### src/rtl/i2c_target_rx.sv
// rtl/i2c_target_rx.sv - write-only I2C target that decodes SSD1306-style control/data byte streams
module i2c_target_rx #(
  parameter logic [6:0] ADDR        = 7'h3C,
  parameter int         SYNC_STAGES = 2
) (
  input  logic       clk,
  input  logic       reset_n,
  input  logic       scl_in,
  input  logic       sda_in,
  output logic       sda_oe,
  output logic       byte_valid,
  output logic [7:0] byte_data,
  output logic       byte_dc,
  output logic       start_det,
  output logic       stop_det,
  output logic       busy
);

  // Receiver states; every encoding of the 3-bit field is used.
  localparam logic [2:0] ST_IDLE     = 3'd0;
  localparam logic [2:0] ST_ADDR     = 3'd1;
  localparam logic [2:0] ST_ADDR_ACK = 3'd2;
  localparam logic [2:0] ST_CTRL     = 3'd3;
  localparam logic [2:0] ST_CTRL_ACK = 3'd4;
  localparam logic [2:0] ST_DATA     = 3'd5;
  localparam logic [2:0] ST_DATA_ACK = 3'd6;
  localparam logic [2:0] ST_IGNORE   = 3'd7;

  // Synchronizer chains (idle bus is high, so they reset to 1).
  logic [SYNC_STAGES-1:0] scl_sync_q, scl_sync_d;
  logic [SYNC_STAGES-1:0] sda_sync_q, sda_sync_d;
  logic                   scl_dly_q, scl_dly_d;
  logic                   sda_dly_q, sda_dly_d;

  // Receiver state.
  logic [2:0] state_q, state_d;
  logic [2:0] bit_cnt_q, bit_cnt_d;
  logic [7:0] shift_q, shift_d;
  logic       ack_phase_q, ack_phase_d;
  logic       co_q, co_d;
  logic       dc_q, dc_d;

  // Registered outputs.
  logic       sda_oe_q, sda_oe_d;
  logic       byte_valid_q, byte_valid_d;
  logic [7:0] byte_data_q, byte_data_d;
  logic       byte_dc_q, byte_dc_d;
  logic       start_det_q, start_det_d;
  logic       stop_det_q, stop_det_d;
  logic       busy_q, busy_d;

  // Line events derived from the synchronized levels.
  logic       s_scl, s_sda;
  logic       scl_rise, scl_fall;
  logic       start_cond, stop_cond;
  logic [7:0] new_byte;
  logic       last_bit;

  // Shift the raw pins into the synchronizers and keep one-cycle delayed copies.
  always_comb begin
    scl_sync_d = {scl_sync_q[SYNC_STAGES-2:0], scl_in};
    sda_sync_d = {sda_sync_q[SYNC_STAGES-2:0], sda_in};
    scl_dly_d  = scl_sync_q[SYNC_STAGES-1];
    sda_dly_d  = sda_sync_q[SYNC_STAGES-1];
  end

  assign s_scl      = scl_sync_q[SYNC_STAGES-1];
  assign s_sda      = sda_sync_q[SYNC_STAGES-1];
  assign scl_rise   = s_scl & ~scl_dly_q;
  assign scl_fall   = ~s_scl & scl_dly_q;
  // SDA may only move while SCL is high for a bus condition; SCL must be high
  // in both the current and the delayed sample so data setup never qualifies.
  assign start_cond = s_scl & scl_dly_q & sda_dly_q & ~s_sda;
  assign stop_cond  = s_scl & scl_dly_q & ~sda_dly_q & s_sda;
  assign new_byte   = {shift_q[6:0], s_sda};
  assign last_bit   = (bit_cnt_q == 3'd7);

  // Transaction decoder: bus conditions first, then per-state bit/ACK handling.
  always_comb begin
    state_d      = state_q;
    bit_cnt_d    = bit_cnt_q;
    shift_d      = shift_q;
    ack_phase_d  = ack_phase_q;
    co_d         = co_q;
    dc_d         = dc_q;
    sda_oe_d     = sda_oe_q;
    byte_valid_d = 1'b0;
    byte_data_d  = byte_data_q;
    byte_dc_d    = byte_dc_q;
    start_det_d  = 1'b0;
    stop_det_d   = 1'b0;
    busy_d       = busy_q;

    if (start_cond) begin
      // START or repeated START: any partial byte is dropped.
      state_d     = ST_ADDR;
      bit_cnt_d   = 3'd0;
      shift_d     = 8'h00;
      ack_phase_d = 1'b0;
      sda_oe_d    = 1'b0;
      busy_d      = 1'b0;
      start_det_d = 1'b1;
    end else if (stop_cond) begin
      state_d     = ST_IDLE;
      bit_cnt_d   = 3'd0;
      ack_phase_d = 1'b0;
      sda_oe_d    = 1'b0;
      busy_d      = 1'b0;
      stop_det_d  = 1'b1;
    end else begin
      case (state_q)
        ST_ADDR, ST_CTRL, ST_DATA: begin
          if (scl_rise) begin
            shift_d   = new_byte;
            bit_cnt_d = bit_cnt_q + 3'd1;
            if (last_bit) begin
              case (state_q)
                ST_ADDR: begin
                  if ((new_byte[7:1] == ADDR) && !new_byte[0]) begin
                    state_d = ST_ADDR_ACK;
                    busy_d  = 1'b1;
                  end else begin
                    state_d = ST_IGNORE;
                  end
                end
                ST_CTRL: begin
                  // Control byte: Co selects whether another control byte
                  // follows each data byte; D/C# tags the data bytes.
                  co_d    = new_byte[7];
                  dc_d    = new_byte[6];
                  state_d = ST_CTRL_ACK;
                end
                default: begin
                  byte_data_d  = new_byte;
                  byte_dc_d    = dc_q;
                  byte_valid_d = 1'b1;
                  state_d      = ST_DATA_ACK;
                end
              endcase
            end
          end
        end

        ST_ADDR_ACK, ST_CTRL_ACK, ST_DATA_ACK: begin
          // First falling edge after bit 8 starts the ACK slot, the next one
          // (end of the ninth clock) ends it.
          if (scl_fall) begin
            if (!ack_phase_q) begin
              sda_oe_d    = 1'b1;
              ack_phase_d = 1'b1;
            end else begin
              sda_oe_d    = 1'b0;
              ack_phase_d = 1'b0;
              bit_cnt_d   = 3'd0;
              case (state_q)
                ST_ADDR_ACK: state_d = ST_CTRL;
                ST_CTRL_ACK: state_d = ST_DATA;
                default:     state_d = co_q ? ST_CTRL : ST_DATA;
              endcase
            end
          end
        end

        ST_IGNORE: begin
          sda_oe_d = 1'b0;
        end

        default: begin
        end
      endcase
    end
  end

  // Synchronizer and delayed-copy flops.
  always_ff @(posedge clk or negedge reset_n) begin
    if (!reset_n) begin
      scl_sync_q <= '1;
      sda_sync_q <= '1;
      scl_dly_q  <= 1'b1;
      sda_dly_q  <= 1'b1;
    end else begin
      scl_sync_q <= scl_sync_d;
      sda_sync_q <= sda_sync_d;
      scl_dly_q  <= scl_dly_d;
      sda_dly_q  <= sda_dly_d;
    end
  end

  // Decoder state and output flops.
  always_ff @(posedge clk or negedge reset_n) begin
    if (!reset_n) begin
      state_q      <= ST_IDLE;
      bit_cnt_q    <= 3'd0;
      shift_q      <= 8'h00;
      ack_phase_q  <= 1'b0;
      co_q         <= 1'b0;
      dc_q         <= 1'b0;
      sda_oe_q     <= 1'b0;
      byte_valid_q <= 1'b0;
      byte_data_q  <= 8'h00;
      byte_dc_q    <= 1'b0;
      start_det_q  <= 1'b0;
      stop_det_q   <= 1'b0;
      busy_q       <= 1'b0;
    end else begin
      state_q      <= state_d;
      bit_cnt_q    <= bit_cnt_d;
      shift_q      <= shift_d;
      ack_phase_q  <= ack_phase_d;
      co_q         <= co_d;
      dc_q         <= dc_d;
      sda_oe_q     <= sda_oe_d;
      byte_valid_q <= byte_valid_d;
      byte_data_q  <= byte_data_d;
      byte_dc_q    <= byte_dc_d;
      start_det_q  <= start_det_d;
      stop_det_q   <= stop_det_d;
      busy_q       <= busy_d;
    end
  end

  assign sda_oe     = sda_oe_q;
  assign byte_valid = byte_valid_q;
  assign byte_data  = byte_data_q;
  assign byte_dc    = byte_dc_q;
  assign start_det  = start_det_q;
  assign stop_det   = stop_det_q;
  assign busy       = busy_q;

endmodule

### config.mk
export PLATFORM = asap7
export DESIGN_NAME = i2c_target_rx
export DESIGN_NICKNAME = d
export VERILOG_FILES = /design/src/rtl/i2c_target_rx.sv
export SDC_FILE = /design/constraint.sdc
export NUM_CORES = 1
export LEC_CHECK = 0
export ABC_AREA = 0
export BUFFER_PORTS_ARGS = -buffer_cell BUFx2_ASAP7_75t_R
export CAP_MARGIN = 20
export CORE_MARGIN = 1
export CORE_UTILIZATION = 63
export CORNER = BC
export DETAILED_ROUTE_END_ITERATION = 10
export PLACE_DENSITY = 0.89
export SKIP_CTS_REPAIR_TIMING = 1
export SLEW_MARGIN = 20
export SYNTH_ARGS = -nofsm -noshare
export SYNTH_HDL_FRONTEND = slang
export SYNTH_SLANG_ARGS = --single-unit
### constraint.sdc
# times in ps, capacitances in fF
create_clock -name clk -period 305 [get_ports clk]
set_input_delay 61 -clock clk [delete_from_list [all_inputs] [get_ports clk]]
set_output_delay 61 -clock clk [all_outputs]
set_load 5 [all_outputs]
# After elaboration in Yosys (flattened, before gate mapping)
# Index checks and enable logic that the tools add are counted.
dict set report classes {
  addsub 1
  eq_ne 14
  n_mux 45
  n_bitwise 14
  n_reduce_logical 24
}
# op count
set ops {}
lappend ops {{$mux 3} 13}
lappend ops {{$mux 7} 4}
lappend ops {{$pmux 3 s2} 4}
lappend ops {{$mux 1} 23}
lappend ops {{$reduce_bool 3->1} 7}
lappend ops {{$ne 4x4->1 const B} 4}
lappend ops {{$eq 3x3->1 const B} 5}
lappend ops {{$reduce_and 6->1} 2}
lappend ops {{$reduce_and 5->1} 2}
lappend ops {{$reduce_bool 4->1} 2}
lappend ops {{$and 1x1->1} 7}
lappend ops {{$eq 7x6->1 const B} 1}
lappend ops {{$not 1->1} 7}
lappend ops {{$eq 3x2->1 const B} 2}
lappend ops {{$reduce_or 3->1} 2}
lappend ops {{$reduce_and 2->1} 2}
lappend ops {{$reduce_and 4->1} 1}
lappend ops {{$reduce_bool 2->1} 2}
lappend ops {{$add 3x1->3 const B} 1}
lappend ops {{$eq 3x1->1 const B} 1}
lappend ops {{$reduce_and 3->1} 1}
lappend ops {{$ne 2x2->1 const B} 1}
lappend ops {{$pmux 1 s2} 1}
lappend ops {{$reduce_or 2->1} 1}
lappend ops {{other kinds (2)} 2}
dict set report totals {
  regBits 36
  inputBits 4
  out_inout_bits 14
}

# Longest topological paths before layout
# Gate-level depths: netlist of run 1.
dict set report logic_depth {
  word_depth 9
  mapped_depth 7
  mapped_depth_nobuf 5
}

# Worst setup path after synthesis of run 1
# Ideal clock, no wire load.
dict set report synth_path {
  path_kind {register to register}
  startpoint {reg state_q[2]}
  endpoint {reg state_q[2]}
  setup_ps 5.7
  t_arrival_ps 187.0
  path_slack_ps 112.3
  stages_incl_launch_ff 6
  n_path_buf 0
  period_less_slack_ps 192.7
  cell_sequence {DFFASRHQNx1 -> AND2x4 -> OR4x2 -> OA221x2 -> AO21x1 -> AO32x1}
}
dict set report synth_between {
  elab_chain_len 7
  word_cells_on_any_way 23
  classes_between {eq/ne (10); mux (9); reduce/logical (4)}
}
# element line_no
set synth_lines {}
lappend synth_lines {{start: declaration} 36} ;# logic [2:0] state_q, state_d;
lappend synth_lines {{start signal: assignment} 206} ;# state_q <= state_d;
lappend synth_lines {{$eq 3x3->1, or another cell as far along} {111, 155}}
lappend synth_lines {{$pmux 3 s2 (on tied branches)} {155, 117}}
lappend synth_lines {{$mux 3 (on tied branches)} {148, 116}}
lappend synth_lines {{$mux 3 (on tied branches)} {147, 113}}
lappend synth_lines {{$pmux 3 s2} 111} ;# case (state_q)
lappend synth_lines {{$mux 3} 103} ;# end else if (stop_cond) begin
lappend synth_lines {{$mux 3} 94} ;# if (start_cond) begin
# Parallel ways exist; a longest one is shown, timed or not. The select of a mux whose other input is x is not followed.
# A chain may end at the register's enable or synchronous reset.

# Worst setup path after layout of run 1
dict set report layout_path {
  startpoint {reg state_q[1]}
  endpoint {reg state_q[2]}
}
# Same word-level chain as after synthesis.

==> flow_summary.json, run 1 <==
{
  "core_um2": 38.9,
  "setup_violations": 0,
  "ff2ff_path_depth": 5,
  "p_per_area_nw_per_um2": 18600,
  "r2r_setup_slack_ps": 88,
  "clkSinkCount": 36,
  "hold_path.startpoint": "scl_in",
  "dp_cells": 259,
  "globalRouteTotalUtil": 0.0791,
  "synth_warnings": 1,
  "drc": 0,
  "worstPathCellList": "AND2x4 > OR4x2 > OA221x2 > AO21x1 > AO32x1",
  "p_leak_nw": 13.3,
  "synth_xor_area_frac": 0.00643,
  "htree_num_levels": 2,
  "synthFlopType": "DFFASRHQNx1",
  "path_max_fanout": 8,
  "async_reset_ff_frac": 1.00,
  "hold_viol": 0,
  "rsz0062_at_grt": "false",
  "use_m2": 0.171,
  "cpLargestDelayFamily": "compound AO/OA/AOI/OAI gates",
  "seq_area_um2": 13.6,
  "required_ps": 339,
  "ys_seq_elements": 36,
  "wl_per_cell_um": 1.53,
  "post-place-ws_ps": 97.2,
  "worst-setup-path-type": "reg -> reg",
  "antenna_left": 0,
  "yosysSeqAreaShare": 0.547,
  "die-area_um2": 68.8,
  "clk_latency_ps": 38,
  "clock_path_buffers": 2,
  "cts_tree": "built",
  "ioPinCount": 18,
  "rows": 23,
  "cp_slowest_stage_delay_ps": 66,
  "top_usage_layer": "M2",
  "period_needed_ps": 217,
  "tightest_slew_ps": 122,
  "finalNetCount": 224,
  "vdd_ir_drop_max_mv": 5.61,
  "grt_max_degree": 37,
  "worst_slack_ps": 87.9,
  "fmax_ghz": 4.61,
  "grtUsagem4": 0.0317,
  "fin_area_um2": 29.2,
  "grt_pass1_vias": 1549,
  "clk_pin_slew_ps": 24,
  "crit_buf_inv": 0,
  "port_buffers": 17,
  "final_cell_mix": "36 x DFFASRHQNx1, 36 x TIEHIx1, 34 x INVx1",
  "synth_compound_area_frac": 0.162,
  "synth_comb_area_leader": "simple AND/OR/NAND/NOR gates",
  "fin_cells": 267,
  "multiInputGateArea_um2": 9.17,
  "n_fill_cell": 169,
  "die_h_um": 8.29,
  "synth_cell_types": 28,
  "netlist_instances": 167,
  "place_hpwl_um": 310,
  "gp_congestion": 0.504,
  "drive_above_1_share": 0.262,
  "synthSimpleGateAreaFrac": 0.199,
  "period_share": 0.712,
  "routed_wl_um": 409,
  "clockRootBuffer": "BUFx2",
  "initial_core_util": 0.642,
  "vias": 1635,
  "skew_ps": 3.07,
  "avgSynthCellArea_um2": 0.149,
  "grt_pass1_wl_um": 684,
  "timing.rr.end": "state_q[2]",
  "hold_class": "in -> reg",
  "finalMaxSlewViolations": 0,
  "placed_cell_area_um2": 28.5,
  "viasPerCell": 6.12,
  "r2r_start": "state_q[1]",
  "gr-usage-m3": 0.165,
  "fin_hold_ws_ps": 19.5,
  "first_iter_violations": 23,
  "synthAdderAreaFrac": 0,
  "outcome": "finished clean",
  "critical_path_arrival_ps": 251,
  "netlist_area_um2": 25.0,
  "dr.pass1.iters": 3,
  "die_w_um": 8.29,
  "cts_made_buffers": 5,
  "finalSetupTns_ps": 0,
  "areaGrowthSynthToFinish_pct": 17.2,
  "start_kind": "flop",
  "n_antenna_cell": 0,
  "overflow": 0,
  "slew_headroom": 0.618,
  "cap_violations": 0,
  "whs_path_depth": 1,
  "end_kind": "flop",
  "hold_path_end": "scl_sync_q[0]",
  "crit_path_top_delay_cell": "DFFASRHQNx1"
}
[synthesized netlist by cell type, types with 2 or more instances]
master        n  area share
OR4x1         6       0.025
AND3x1        5       0.018
AO21x1        2      0.0070
DFFASRHQNx1  36        0.55
INVx1        34       0.060
OA211x2       9       0.042
OAI21x1       4       0.019
NAND2x1      15       0.053
BUFx2         4       0.012
BUFx3         2      0.0070
OR3x1        13       0.046
OR3x4         2       0.011
OA21x2       13       0.053
NOR2x1        6       0.021
OR2x4         2      0.0093
AOI21x1       2      0.0093
[area by class of cell]
class / instances / share of cell area
flip-flops and latches: 36 / 0.467
multi-input cells: 89 / 0.314
tie cells: 36 / 0.0538
inverters: 34 / 0.0508
well taps: 46 / 0.0459
repair buffers: 18 / 0.0454
clock buffers: 7 / 0.0209
clock inverters: 1 / 0.00299
[worst register-to-register path: stages, from the launching register on]
cell	delay, ps
DFFASRHQNx1	66
AND2x4	27
OR4x2	39
OA221x2	40
AO21x1	20
AO32x1	22
[cells by family (layout without fill, tap and decap cells)]
logic type,count (synthesis),count (layout)
AND/OR/NAND/NOR,53,53
buffers and inverters,41,60
flip-flops,36,36
AO/OA/AOI/OAI,35,35
other,1,36
XOR/XNOR,1,1
[report_power, final]
part	total, mW	leakage, nW	switching (mW)	internal [mW]
Sequential	0.243	3.92	0.0536	0.189
Clock	0.102	0.478	0.0589	0.0431
Combinational	0.199	8.88	0.101	0.0973
Total	0.544	13.3	0.214	0.330
[per-layer routing]
metal  up-vias  wire [um]
M1         617          -
M2         882        133
M3         119        215
M4          17         47
M5           0         12
M6           0          0
M7           -          0
[metrics by stage]
step,utilization,power [mW]
after global routing,0.752,0.559
final,0.752,0.544
after floorplan,-,0.427
after detailed placement,0.734,0.442
after global placement,0.734,0.436
after CTS,0.752,0.542
[sequential cells by signal (all words and copies together), names as in the netlist, 2 cells and up]
| signal | flops |
|---|---|
| state_q | 3 |
| bit_cnt_q | 3 |
| shift_q | 7 |
| scl_sync_q | 2 |
| sda_sync_q | 2 |
| byte_data | 8 |
[worst max path at each step]
stage	cells after the start	endpoint	slack, ps	startpoint
floorplan	5	state_q[2]	112	state_q[2]
global placement	5	state_q[2]	100	state_q[1]
detailed placement	5	state_q[2]	97	state_q[1]
CTS	5	state_q[2]	91	state_q[1]
global route	5	state_q[2]	86	state_q[1]
finish	5	state_q[2]	88	state_q[1]
Power figures use the tool's default switching activity.
==> run 2, diff against run 1 <==
--- a/config.mk
+++ b/config.mk
@@ -5,14 +5,14 @@
 export SDC_FILE = /design/constraint.sdc
 export NUM_CORES = 1
 export LEC_CHECK = 0
-export ABC_AREA = 0
+export ABC_AREA = 1
 export BUFFER_PORTS_ARGS = -buffer_cell BUFx2_ASAP7_75t_R
 export CAP_MARGIN = 20
 export CORE_MARGIN = 1
-export CORE_UTILIZATION = 63
+export CORE_UTILIZATION = 53
 export CORNER = BC
 export DETAILED_ROUTE_END_ITERATION = 10
-export PLACE_DENSITY = 0.89
+export PLACE_DENSITY = 0.8
 export SKIP_CTS_REPAIR_TIMING = 1
 export SLEW_MARGIN = 20
 export SYNTH_ARGS = -nofsm -noshare
==> constraint.sdc (replaced) <==
# times in ps, capacitances in fF
create_clock -name clk -period 180 [get_ports clk]
set_input_delay 36 -clock clk [delete_from_list [all_inputs] [get_ports clk]]
set_output_delay 36 -clock clk [all_outputs]
set_load 5 [all_outputs]
==> run 2 against run 1 <==
Against the previous run: the run now ends with negative setup slack unresolved; clock skew rose by 0.33 ps; register-to-register slack worse by 99 ps; non-clock buffer count increased by 31; clock power grew 72%; fmax rose by 13%.
==> flow_summary.json, run 2 <==
{
  "netlist_instances": 196,
  "placed_cell_area_um2": 34.4,
  "outcome": "finished, violations left",
  "clk_pin_slew_ps": 25,
  "post-place-ws_ps": -6.66,
  "p_sw_frac": 0.455,
  "clkSinkCount": 36,
  "p_seq_frac": 0.279,
  "grt_max_degree": 26,
  "ys_top_cells_by_area": "DFFASRHQNx1 49%, AO21x1 7.3%, AND3x1 6.6%, NOR2x1 5.7%, INVx1 4.7%",
  "p_comb_frac": 0.561,
  "worstPathCellList": "BUFx3 > NOR2x1 > OAI21x1 > NAND3x1 > NAND2x1 > NOR2x2 > NAND3x1 > NAND2x2",
  "period_share": 1.06,
  "fin_cells": 338,
  "synth.most_common_cell": "DFFASRHQNx1",
  "async_reset_ff_frac": 1.00,
  "synth_warnings": 1,
  "clk_latency_ps": 39,
  "globalRouteTotalUtil": 0.0693,
  "antenna_left": 0,
  "start_kind": "flop",
  "grt_pass1_wl_um": 765,
  "ys_seq_elements": 36,
  "routed_wl_um": 450,
  "htree_num_levels": 2,
  "critical_path_arrival_ps": 217,
  "cap_violations": 0,
  "end_kind": "flop",
  "yosysSeqAreaShare": 0.492,
  "drc": 0,
  "cts_made_buffers": 5,
  "hold_class": "in -> reg",
  "finalMaxSlewViolations": 0,
  "cts_tree": "built",
  "crit_path_top_delay_cell": "DFFASRHQNx1",
  "rsz0062_at_grt": "true",
  "slew_headroom": 0.726,
  "hold_viol": 0,
  "grt_pass1_vias": 1744,
  "switchingPower_uw": 500,
  "synth_top_cells_by_count": "36 x DFFASRHQNx1, 30 x INVx1, 23 x AO21x1, 21 x AND3x1, 18 x NOR2x1",
  "cp_slowest_stage_delay_ps": 62,
  "dp_cells": 326,
  "skew_ps": 3.41,
  "period_needed_ps": 191,
  "ioPinCount": 18,
  "final_cell_mix": "36 x DFFASRHQNx1, 36 x TIEHIx1, 30 x INVx1",
  "die-area_um2": 85.2,
  "first_iter_violations": 31,
  "grtUsagem4": 0.0247,
  "crit_top_cell": "NAND3x1",
  "vias": 1930,
  "finalSetupTns_ps": -64.8,
  "internal-power_uw": 599,
  "die_h_um": 9.23,
  "worst_slack_ps": -11.3,
  "p_leak_nw": 17.7,
  "synthFlopType": "DFFASRHQNx1",
  "tightest_slew_ps": 87.8,
  "synth_top_area_share": 0.492,
  "gr-usage-m3": 0.134,
  "p_per_area_nw_per_um2": 31000,
  "initial_core_util": 0.550,
  "dr.pass1.iters": 4,
  "gp_congestion": 0.499,
  "clkPwrFrac": 0.160,
  "finalNetCount": 289,
  "path_max_fanout": 5,
  "overflow": 0,
  "rows": 26,
  "required_ps": 205,
  "netlist_area_um2": 27.7,
  "clock_path_buffers": 2,
  "setup_violations": 8,
  "fin_area_um2": 35.5,
  "areaGrowthSynthToFinish_pct": 27.9,
  "port_buffers": 17,
  "place_hpwl_um": 360,
  "vdd_ir_drop_max_mv": 8.35,
  "yosysTopAreaCell": "DFFASRHQNx1",
  "top_usage_layer": "M2",
  "n_fill_cell": 261,
  "viasPerCell": 5.71,
  "synth_cell_types": 27,
  "clockRootBuffer": "BUFx2",
  "core_um2": 50.4,
  "use_m2": 0.163,
  "worst-setup-path-type": "reg -> reg",
  "die_w_um": 9.23,
  "avgSynthCellArea_um2": 0.141,
  "n_antenna_cell": 0,
  "drive_above_1_share": 0.304,
  "violations": "negative setup slack",
  "largest_register_ffs": 8,
  "fmax_ghz": 5.23,
  "wl_per_cell_um": 1.33
}
[run 2: changes by cell type in the layout (fill, tap and decap cells not counted), sizes merged, moves of 9 or more]
cell  before  now
OA21      13    4
OR3       15    0
AND3       5   22
BUF       25   56
NOR2       6   19
AO21       2   23
[run 2: area by class of cell]
class | instances | area (um2) | share of cell area
tie cells | 36 | 1.57 | 0.0444
repair buffers | 49 | 4.13 | 0.116
clock buffers | 7 | 0.612 | 0.0173
inverters | 40 | 1.98 | 0.0559
multi-input cells | 117 | 11.9 | 0.336
flip-flops and latches | 36 | 13.6 | 0.385
clock inverters | 1 | 0.0875 | 0.00247
well taps | 52 | 1.52 | 0.0428
[run 2: worst paths after layout]
kind / to / slack (ps) / from / cells after the start
max reg2reg: state_q[0] / -11 / sda_sync_q[1] / 8
min in group asynchronous: ack_phase_q / 7 / reset_n / 1
max in group asynchronous: busy / 113 / reset_n / 2
max: state_q[0] / -11 / sda_sync_q[1] / 8
min: sda_sync_q[0] / 5 / sda_in / 2
min reg2reg: sda_sync_q[1] / 29 / sda_sync_q[0] / 1
[run 2: per-stage QoR]
stage	total power [mW]	hold WS, ps	utilization
global placement	0.918	31.5	0.682
global route	1.14	2.26	0.703
CTS	1.10	-7.25	0.696
finish	1.10	5.39	0.703
detailed placement	0.923	31.5	0.682
floorplan	0.790	10.2	-
[run 2: per-layer routing]
layer,up-vias,routed length (um)
M1,764,-
M2,1057,179
M3,97,226
M4,12,35
M5,0,9
M6,0,0
M7,-,0
[run 2: kinds of logic after synthesis]
family,share of synthesized area
other,0.00158
DFF,0.492
and+or+nand+nor,0.274
buffers and inverters,0.0768
xor gates and xnor gates,0.00578
AOI/OAI and AO/OA,0.149
[run 2: power by group through the flow]
stage	Clock, mW	Sequential, mW	Combinational [mW]
after floorplan	0	0.325	0.465
after global placement	0	0.313	0.604
after detailed placement	0	0.315	0.609
after CTS	0.178	0.307	0.612
after global routing	0.187	0.310	0.641
final	0.175	0.307	0.617
[run 2: worst max-delay path: cells and delay by family, from the launching register on]
| kind | cells | cell delay (ps) |
|---|---|---|
| AND/OR/NAND/NOR | 6 | 77 |
| buffers and inverters | 1 | 21 |
| flip-flops | 1 | 62 |
| AO/OA/AOI/OAI | 1 | 16 |
